## src/rtl/noc_pkg.sv

```systemverilog
// rtl/noc_pkg.sv - shared NoC router constants and width helper
package noc_pkg;

    localparam int FLIT_W       = 8;
    localparam int FIFO_DEPTH   = 8;
    // Router derives each port's almost_full threshold as depth minus this margin
    localparam int AFULL_MARGIN = 2;

    // Smallest r with 2**r >= v; usable in constant expressions
    function automatic int clog2(input int v);
        int r;
        r = 0;
        for (int i = 0; i < 31; i++) begin
            if ((1 << i) < v) begin
                r = i + 1;
            end
        end
        return r;
    endfunction

endpackage

```

## src/rtl/noc_fifo_mem.sv

```systemverilog
// rtl/noc_fifo_mem.sv - DEPTHxDATA_W dual-port register array, sync write, registered read
// Ports: clk, rst (clears only the read register), wr_en/wr_addr/wr_data,
//        rd_en/rd_addr, rd_data (holds when rd_en=0)
module noc_fifo_mem
    import noc_pkg::*;
#(
    parameter int DATA_W = FLIT_W,
    parameter int DEPTH  = FIFO_DEPTH,
    localparam int ADDR_W = clog2(DEPTH)
) (
    input  logic              clk,
    input  logic              rst,
    input  logic              wr_en,
    input  logic [ADDR_W-1:0] wr_addr,
    input  logic [DATA_W-1:0] wr_data,
    input  logic              rd_en,
    input  logic [ADDR_W-1:0] rd_addr,
    output logic [DATA_W-1:0] rd_data
);

    logic [DATA_W-1:0] mem [DEPTH];

    // Storage is intentionally never reset
    always_ff @(posedge clk) begin
        if (wr_en) begin
            mem[wr_addr] <= wr_data;
        end
    end

    // Same-address read/write returns the old word (only happens when full)
    always_ff @(posedge clk) begin
        if (rst) begin
            rd_data <= '0;
        end else if (rd_en) begin
            rd_data <= mem[rd_addr];
        end
    end

endmodule

```

## src/rtl/noc_port_fifo.sv

```systemverilog
// rtl/noc_port_fifo.sv - NoC router input-port flit FIFO with status and sticky error flags
// Ports: clk, rst (sync, active-high); write/data_in enqueue; read dequeue;
//        data_out/rd_valid registered head flit one cycle after an accepted read;
//        count/full/empty/almost_full occupancy status; overflow/underflow sticky
//        errors cleared by clr_err
module noc_port_fifo
    import noc_pkg::*;
#(
    parameter int DATA_W   = FLIT_W,
    parameter int DEPTH    = FIFO_DEPTH,
    parameter int AFULL_TH = DEPTH - AFULL_MARGIN,
    localparam int CNT_W   = clog2(DEPTH + 1)
) (
    input  logic              clk,
    input  logic              rst,
    input  logic              write,
    input  logic [DATA_W-1:0] data_in,
    input  logic              read,
    output logic [DATA_W-1:0] data_out,
    output logic              rd_valid,
    output logic [CNT_W-1:0]  count,
    output logic              full,
    output logic              empty,
    output logic              almost_full,
    output logic              overflow,
    output logic              underflow,
    input  logic              clr_err
);

    localparam int PTR_W = clog2(DEPTH);

    logic [PTR_W-1:0] wr_ptr;
    logic [PTR_W-1:0] rd_ptr;
    logic             wr_acc;
    logic             rd_acc;

    // Status decoded straight from the registered count: no lag behind count
    assign full        = (count == CNT_W'(DEPTH));
    assign empty       = (count == '0);
    assign almost_full = (count >= CNT_W'(AFULL_TH));

    // A write at full is only taken when a read frees the head slot this cycle.
    // No bypass: on empty, a coincident read is rejected.
    assign rd_acc = read & ~empty;
    assign wr_acc = write & (~full | rd_acc);

    noc_fifo_mem #(
        .DATA_W (DATA_W),
        .DEPTH  (DEPTH)
    ) u_mem (
        .clk     (clk),
        .rst     (rst),
        .wr_en   (wr_acc & ~rst),
        .wr_addr (wr_ptr),
        .wr_data (data_in),
        .rd_en   (rd_acc & ~rst),
        .rd_addr (rd_ptr),
        .rd_data (data_out)
    );

    always_ff @(posedge clk) begin
        if (rst) begin
            wr_ptr    <= '0;
            rd_ptr    <= '0;
            count     <= '0;
            rd_valid  <= 1'b0;
            overflow  <= 1'b0;
            underflow <= 1'b0;
        end else begin
            // Pointers roll over naturally since DEPTH is a power of two
            if (wr_acc) begin
                wr_ptr <= wr_ptr + 1'b1;
            end
            if (rd_acc) begin
                rd_ptr <= rd_ptr + 1'b1;
            end
            rd_valid <= rd_acc;

            if (wr_acc && !rd_acc) begin
                count <= count + CNT_W'(1);
            end else if (rd_acc && !wr_acc) begin
                count <= count - CNT_W'(1);
            end

            // A new error event beats a coincident clear
            if (write && !wr_acc) begin
                overflow <= 1'b1;
            end else if (clr_err) begin
                overflow <= 1'b0;
            end
            if (read && empty) begin
                underflow <= 1'b1;
            end else if (clr_err) begin
                underflow <= 1'b0;
            end
        end
    end

endmodule

```

## config.mk

```make
export PLATFORM = asap7
export DESIGN_NAME = noc_port_fifo
export DESIGN_NICKNAME = d
export VERILOG_FILES = /design/src/rtl/noc_pkg.sv /design/src/rtl/noc_fifo_mem.sv /design/src/rtl/noc_port_fifo.sv
export SDC_FILE = /design/constraint.sdc
export NUM_CORES = 1
export LEC_CHECK = 0
export ABC_AREA = 1
export BUFFER_PORTS_ARGS = -buffer_cell BUFx2_ASAP7_75t_R
export CAP_MARGIN = 20
export CORE_AREA = 1 1 12.1 12.3
export CORNER = WC
export CTS_BUF_LIST = BUFx16f_ASAP7_75t_R
export DETAILED_ROUTE_END_ITERATION = 6
export DIE_AREA = 0 0 13.1 13.3
export HOLD_SLACK_MARGIN = 12.0
export PLACE_DENSITY = 0.77
export SYNTH_ARGS = -nofsm -noshare
export SYNTH_HDL_FRONTEND = slang
export SYNTH_SLANG_ARGS = --single-unit
export TNS_END_PERCENT = 20
```

## constraint.sdc

```tcl
# times in ps, capacitances in fF
create_clock -name clk -period 470 [get_ports clk]
set_input_delay 23.5 -clock clk [delete_from_list [all_inputs] [get_ports clk]]
set_output_delay 23.5 -clock clk [all_outputs]
set_load 2 [all_outputs]
```

==> flow_metrics.tcl, run 1 <==
set metrics [dict create \
    status "complete, no violations" \
    h-tree-depth 3 \
    max_stage_delay_ps 98 \
    drive_above_1_share 0.170 \
    via_per_inst 6.73 \
    cp_common_cell "NAND2x2" \
    grt_overflow 0 \
    crit_path_end_kind "flop" \
    io_buffers 30 \
    synth_xor_area_frac 0 \
    worst_slew_pin_slew_ps 181 \
    synthToLayoutAreaGrowth_pct 10.5 \
    cts_tree "built" \
    cts_sinks 85 \
    drv_slew 0 \
    routed_wl_um 1130 \
    die_w_um 13.1 \
    dp_hpwl_um 824 \
    grtUsageTotal 0.0847 \
    routabilityCongestion 0.549 \
    fin_area_um2 73.1 \
    criticalPathCategory "flop to flop" \
    start_kind "flop" \
    yosysWarningCount 1 \
    cts_setup_buffers 0 \
    hold_start "read" \
    holdWs_ps 25.6 \
    dr.pass1.iters 4 \
    wl_m3_um 546 \
    slew_headroom 0.435 \
    reg2reg_depth 7 \
    dr_wl_m4_um 98 \
    synth_cell_types 26 \
    final_common_cell "OAI21x1" \
    wl_per_cell_um 1.74 \
    core_um2 123 \
    tns_ps 0 \
    nets 575 \
    fin_skew_ps 5.15 \
    io_pins 31 \
    drt_iter0_drc 80 \
    vias 4358 \
    yosys.area_share.simple 0.133 \
    avgSynthCellArea_um2 0.125 \
    antenna_cells 0 \
    cts_buffer_depth 2 \
    worstHoldPathCells 3 \
    die_height_um 13.3 \
    synth_fa_ha_area_frac 0.00309 \
    fin_util 0.596 \
    m2_length_um 459 \
    worstPathRequired_ps 508 \
    cp_top_family "simple AND/OR/NAND/NOR gates" \
    worst_hold_path.endpoint "underflow" \
    synth_comb_area_leader "compound AO/OA/AOI/OAI gates" \
    total_leakage_power_nw 864 \
    synth_compound_area_frac 0.378 \
    cts_root_buffer "BUFx16f" \
    synth_nets 545 \
    crit_path_max_fanout 8 \
    post-route-min-period_ps 449 \
    rows 41 \
    path_cells "NAND2x2 -> NOR2x2 -> AOI21x1 -> BUFx2 -> NAND2x2 -> OR3x2 -> OAI21x1" \
    cp.arrival_ps 487 \
    grt_max_degree 36 \
    die_area_um2 174 \
    r2r-end "u_mem.mem[7][1]" \
    crit_slowest_cell "DFFHQNx1" \
    hp-class "primary input to flop" \
    hold_viol 0 \
    synth_seq_cells 85 \
    cts_buffers 9 \
    drc 0 \
    grt_first_pass_wirelength_um 1890 \
    placement.cell_area_um2 69.4 \
    power_density_nw_per_um2 8990 \
    maxCapViolCount 0 \
    setup_violations 0 \
    fmax_mhz 2230 \
    seq_area_frac_synth 0.375 \
    regToRegStartpoint "count[1]" \
    clk_latency_ps 67 \
    first_global_vias 3988 \
    ant_nets 0 \
    start_util 0.540 \
    vdd_ir_drop_max_uv 8040 \
    rrSetupSlack_ps 21 \
    timing.final.crit_share 0.955 \
    critPathBufInv 1 \
    synth_area_um2 66.1 \
    postSynthCellCount 531 \
    rsz0062_at_grt "false" \
    layout_common_cells "OAI21x1, INVx1, DFFHQNx1" \
    path_clk_slew_ps 16 \
]
[Yosys cell counts]
| cell type | count | area, µm² |
|---|---|---|
| NAND2x1 | 46 | 4.02 |
| NOR2x2 | 2 | 0.292 |
| INVx2 | 5 | 0.292 |
| DFFHQNx1 | 85 | 24.8 |
| INVx1 | 95 | 4.16 |
| NAND3x1 | 4 | 0.642 |
| BUFx3 | 6 | 0.525 |
| OR4x1 | 1 | 0.102 |
| OA21x2 | 3 | 0.306 |
| AO21x1 | 53 | 4.64 |
| AND3x1 | 4 | 0.350 |
| NAND3x2 | 1 | 0.292 |
| NOR2x1 | 9 | 0.787 |
| OAI21x1 | 141 | 16.4 |
| OR3x1 | 5 | 0.437 |
| BUFx4 | 1 | 0.102 |
| NOR3x1 | 1 | 0.160 |
| NAND2x2 | 8 | 1.17 |
| INVx3 | 2 | 0.146 |
| BUFx2 | 14 | 1.02 |
| AND2x2 | 5 | 0.437 |
| OR2x2 | 1 | 0.0875 |
| BUFx6f | 8 | 1.17 |
| FAx1 | 1 | 0.204 |
| AOI221x1 | 1 | 0.204 |
| AOI21x1 | 29 | 3.38 |
[metrics by stage]
step | instances | setup slack, ps | power (mW)
floorplan | 531 | 1.80 | 0.444
global route | 648 | 4.46 | 0.679
global placement | 631 | 21.8 | 0.473
finish | 648 | 21.2 | 0.657
CTS | 648 | 8.00 | 0.659
detailed placement | 631 | 14.5 | 0.477
[cell type report]
| type | count | area, µm² |
|---|---|---|
| inverters | 102 | 4.61 |
| repair buffers | 48 | 3.70 |
| well taps | 82 | 2.39 |
| multi-input cells | 315 | 34.0 |
| clock inverters | 6 | 0.350 |
| fillers | 622 | 49.5 |
| flip-flops and latches | 85 | 24.8 |
| clock buffers | 10 | 3.21 |
[worst min-delay path, cell delays in order]
cell and delay [ps]:
BUFx2 28, AO21x1 30, AND2x2 28
[metal layers]
metal  GRT usage  share of wire  up-vias
M2         0.208           0.41     2383
M7             0              0        -
M4        0.0227          0.087       23
M5        0.0271          0.022        0
M6             0              0        0
M1             -              -     1768
M3         0.159           0.48      184
[cell families (layout without fill, tap and decap cells)]
family | after synthesis | count (layout)
and+or+nand+nor | 87 | 87
AOI/OAI and AO/OA | 227 | 227
buffers and inverters | 131 | 166
DFF | 85 | 85
adders and majority gates | 1 | 1
[flip-flops by register name, summed over array words and instances, names as in the netlist]
register / cells
u_mem.mem: 64
rd_ptr: 3
wr_ptr: 3
count: 4
rd_valid: 1
underflow: 1
overflow: 1
u_mem.rd_data: 8
[power by group]
group	leakage (nW)	total [mW]	internal [mW]	switching (mW)
clock network	75.0	0.185	0.116	0.0682
registers	231	0.244	0.227	0.0166
logic	557	0.228	0.0878	0.140
[timing repair]
| action | CTS | global route |
|---|---|---|
| resized for setup | 0 | 4 |
| endpoints found under the hold margin | 1 | 0 |
| hold buffers | 1 | 0 |
| endpoints found under the setup margin | 0 | 32 |
[worst max-delay path by stage]
stage               startpoint         endpoint  slack (ps)  cells after the start
floorplan             count[0]         count[2]           2                      9
finish                count[1]  u_mem.mem[7][1]          21                      7
detailed placement    count[0]  u_mem.mem[3][6]          14                      7
global route          count[1]  u_mem.mem[7][1]           4                      7
CTS                   count[2]  u_mem.mem[5][6]           8                      7
global placement      count[0]  u_mem.mem[3][1]          22                      7
No activity file was read; power rests on OpenSTA's default activity.
==> run 2, diff against run 1 <==
- SKIP_CTS_REPAIR_TIMING: unset -> 1
- clock period: 470 -> 375 ps (I/O delays scaled with it)
==> flow_metrics.tcl, run 2 (synthesis gave the netlist of run 1 again) <==
set metrics [dict create \
    worstPathRequired_ps 412 \
    drv_slew 0 \
    antenna_cells 0 \
    drive_above_1_share 0.204 \
    grtUsageTotal 0.0903 \
    timing.final.crit_share 1.06 \
    total_leakage_power_nw 942 \
    rrSetupSlack_ps -22 \
    rows 41 \
    layout_common_cells "OAI21x1, INVx1, DFFHQNx1" \
    power_density_nw_per_um2 11300 \
    setup_violations 68 \
    fmax_mhz 2520 \
    vias 4469 \
    start_util 0.540 \
    largest_register "u_mem.mem" \
    clk_latency_ps 66 \
    via_per_inst 6.62 \
    status "finished, violations left" \
    largest_reg_flops 64 \
    maxCapViolCount 0 \
    endpoint "u_mem.mem[7][6]" \
    r2r-end "u_mem.mem[7][6]" \
    cts_root_buffer "BUFx16f" \
    fin_skew_ps 4.68 \
    fin_area_um2 76.2 \
    routabilityCongestion 0.562 \
    drc 0 \
    die_w_um 13.1 \
    first_global_vias 4281 \
    drt_iter0_drc 90 \
    reg.largest.list "u_mem.mem x64, u_mem.rd_data x8, count x4" \
    slew_headroom 0.391 \
    regToRegStartpoint "count[0]" \
    grt_first_pass_wirelength_um 2010 \
    crit_path_max_fanout 8 \
    io_buffers 30 \
    setup_ws_ps -22.2 \
    crit_path_end_kind "flop" \
    cts_tree "built" \
    io_pins 31 \
    die_area_um2 174 \
    synthToLayoutAreaGrowth_pct 15.2 \
    die_height_um 13.3 \
    path_clk_slew_ps 16 \
    cts_buffer_depth 2 \
    placement.cell_area_um2 72.0 \
    start_kind "flop" \
    startpoint "count[0]" \
    final_common_cell "OAI21x1" \
    holdWs_ps 20.1 \
    reg2reg_depth 8 \
    nets 604 \
    hold_viol 0 \
    h-tree-depth 3 \
    core_um2 123 \
    routed_wl_um 1200 \
    cts_sinks 85 \
    ant_nets 0 \
    dp_hpwl_um 873 \
    rsz0062_at_grt "true" \
    vdd_ir_drop_max_uv 8830 \
    grt_overflow 0 \
    worst_slew_pin_slew_ps 195 \
    dr.pass1.iters 4 \
    cts_buffers 9 \
    cp.arrival_ps 434 \
    grt_max_degree 27 \
    criticalPathCategory "flop to flop" \
    wl_per_cell_um 1.77 \
    post-route-min-period_ps 397 \
    violations "setup timing" \
    hp-class "primary input to flop" \
]
## run 2: cell types whose count changed in the layout (fill, tap and decap cells not counted), sizes merged
cell	change
BUF	+29
INV	-2
## run 2: worst min path at each step
| stage | from | endpoint | slack [ps] | cells past startpoint |
|---|---|---|---|---|
| final | write | overflow | 20 | 3 |
| after global routing | read | underflow | 19 | 3 |
| after CTS | clr_err | overflow | 1 | 3 |
| after detailed placement | clr_err | overflow | 72 | 3 |
| after global placement | clr_err | overflow | 73 | 3 |
| after floorplan | clr_err | overflow | 44 | 2 |
## run 2: power breakdown
group | switching (mW) | internal, mW
sequential | 0.0193 | 0.285
combinational | 0.184 | 0.133
clock | 0.0887 | 0.148
## run 2: critical path, cell delays in order, from the launching register on
cell      delay [ps]
DFFHQNx1          90
NAND2x2           39
NOR2x2            22
AOI21x1           40
BUFx6f            44
NAND2x2           20
OR3x1             51
BUFx6f            37
OAI21x1           22
## run 2: layer usage
layer	GRT usage	wire length (µm)	vias to the layer above
M7	0	0	-
M6	0	0	0
M5	0.0287	27	0
M4	0.0231	97	24
M3	0.179	607	177
M2	0.211	464	2444
M1	-	-	1824
## run 2: cell type report
type	instances	area, µm²
Tap cell	82	2.39
Fill cell	616	46.3
Clock inverter	4	0.379
Timing Repair Buffer	77	6.77
Multi-Input combinational cell	315	34.0
Clock buffer	10	3.21
Sequential cell	85	24.8
Inverter	102	4.64
## run 2: per-stage QoR
stage,setup WS (ps),setup TNS (ps),power [mW],utilization,instances
floorplan,-84.4,-2433,0.556,-,531
global placement,-10.4,-520,0.617,0.587,655
detailed placement,-19.1,-1135,0.623,0.587,655
CTS,-26.2,-1374,0.856,0.616,669
global route,-36.7,-1960,0.889,0.622,675
finish,-22.2,-825,0.859,0.622,675
==> run 3, diff against run 2 <==
- CORE_AREA: 1 1 12.1 12.3 -> 1 1 13.3 13.5
- DIE_AREA: 0 0 13.1 13.3 -> 0 0 14.3 14.5
- PLACE_DENSITY: 0.77 -> 0.65
==> flow_metrics.tcl, run 3 (synthesis gave the netlist of run 1 again) <==
set metrics [dict create \
    nFillCells 809 \
    reg.largest.list "u_mem.mem x64, u_mem.rd_data x8, count x4" \
    die_area_um2 207 \
    vdd_ir_drop_max_uv 2920 \
    cts_buffers 9 \
    crit_path_end_kind "flop" \
    nets 597 \
    worstPathRequired_ps 413 \
    die_height_um 14.5 \
    dr.pass1.iters 3 \
    hold_viol 0 \
    drt_iter0_drc 81 \
    path_cells "NAND2x2 -> NOR2x2 -> AOI21x1 -> BUFx6f -> NAND2x2 -> OR3x1 -> BUFx6f -> OAI21x1" \
    worst_hold_path.endpoint "underflow" \
    layout_common_cells "OAI21x1, INVx1, DFFHQNx1" \
    placement.cell_area_um2 71.7 \
    pre_cts_ws_ps -23.3 \
    hp-class "primary input to flop" \
    timing.final.crit_share 1.04 \
    criticalPathCategory "flop to flop" \
    total_leakage_power_nw 920 \
    grtUsageTotal 0.0773 \
    holdWs_ps 21.8 \
    clk_latency_ps 66 \
    routed_wl_um 1220 \
    rsz0062_at_grt "true" \
    fin_util 0.497 \
    dp_hpwl_um 896 \
    first_global_vias 4253 \
    cp.arrival_ps 428 \
    largest_reg_flops 64 \
    slew_headroom 0.387 \
    max_stage_delay_ps 91 \
    crit_path_max_fanout 8 \
    vias 4401 \
    violations "setup timing" \
    h-tree-depth 3 \
    ant_nets 0 \
    rrSetupSlack_ps -15 \
    antenna_cells 0 \
    io_buffers 30 \
    largest_register "u_mem.mem" \
    synthToLayoutAreaGrowth_pct 14.3 \
    worst-path-stages 8 \
    r2r-end "u_mem.mem[3][0]" \
    tns_ps -491 \
    drv_slew 0 \
    status "finished, violations left" \
    grt_max_degree 34 \
    routabilityCongestion 0.544 \
    crit_slowest_cell "DFFHQNx1" \
    path_clk_slew_ps 15 \
    maxCapViolCount 0 \
    wl_per_cell_um 1.79 \
    rows 46 \
    post-route-min-period_ps 390 \
    critPathBufInv 2 \
    start_kind "flop" \
    core_um2 152 \
    worstHoldPathCells 3 \
    fin_skew_ps 5.53 \
    cts_buffer_depth 2 \
    setup_ws_ps -14.8 \
    cts_sinks 85 \
    hold_start "read" \
    cts_root_buffer "BUFx16f" \
    io_pins 31 \
    fin_area_um2 75.6 \
    grt_first_pass_wirelength_um 2040 \
    cts_tree "built" \
    power_density_nw_per_um2 11200 \
    worst_slew_pin_slew_ps 196 \
    drive_above_1_share 0.192 \
    setup_violations 51 \
    fmax_mhz 2570 \
    final_common_cell "OAI21x1" \
    via_per_inst 6.47 \
    start_util 0.434 \
    cp_top_family "simple AND/OR/NAND/NOR gates" \
    grt_overflow 0 \
    die_w_um 14.3 \
    regToRegStartpoint "count[0]" \
    reg2reg_depth 8 \
    drc 0 \
]
[run 3: cell types whose count changed in the layout (fill, tap and decap cells not counted)]
| cell | delta |
|---|---|
| BUFx6f | -4 |
| BUFx3 | +2 |
| BUFx2 | -5 |
| INVx6 | -2 |
| INVx1 | +2 |
| NAND2x1 | +1 |
| NAND2x2 | -1 |
| INVx2 | +2 |
[run 3: worst max-delay path by stage]
stage | from | end | slack [ps]
6_report | count[0] | u_mem.mem[3][0] | -15
5_1_grt | count[0] | u_mem.mem[3][3] | -31
4_1_cts | count[0] | u_mem.mem[3][1] | -26
3_5_place_dp | count[0] | u_mem.mem[3][1] | -23
3_3_place_gp | count[1] | u_mem.mem[3][1] | -18
2_1_floorplan | count[1] | count[2] | -84
[run 3: metrics by stage]
stage / std cells / total power [mW]
final: 680 / 0.844
after floorplan: 531 / 0.556
after global routing: 680 / 0.875
after CTS: 677 / 0.845
after detailed placement: 661 / 0.616
after global placement: 661 / 0.611
[run 3: layout make-up]
class | count | area (µm²) | area share
clock buffers | 10 | 3.21 | 0.0424
inverters | 102 | 4.64 | 0.0613
flip-flops and latches | 85 | 24.8 | 0.328
multi-input cells | 315 | 34.0 | 0.449
clock inverters | 6 | 0.350 | 0.00463
repair buffers | 70 | 5.99 | 0.0792
well taps | 92 | 2.68 | 0.0355
[run 3: tightest hold or removal path, stage by stage]
cell and delay [ps]:
BUFx2 28, AO21x1 30, AND2x2 27
[run 3: layer usage]
metal / up-vias / wire (µm) / GRT usage
M7: - / 0 / 0
M5: 0 / 26 / 0.0219
M1: 1813 / - / -
M2: 2425 / 516 / 0.180
M3: 144 / 595 / 0.152
M6: 0 / 0 / 0
M4: 19 / 80 / 0.0211
[run 3: report_power, final]
group          internal (mW)  switching [mW]
clock                  0.146          0.0858
combinational          0.125           0.181
sequential             0.285          0.0196
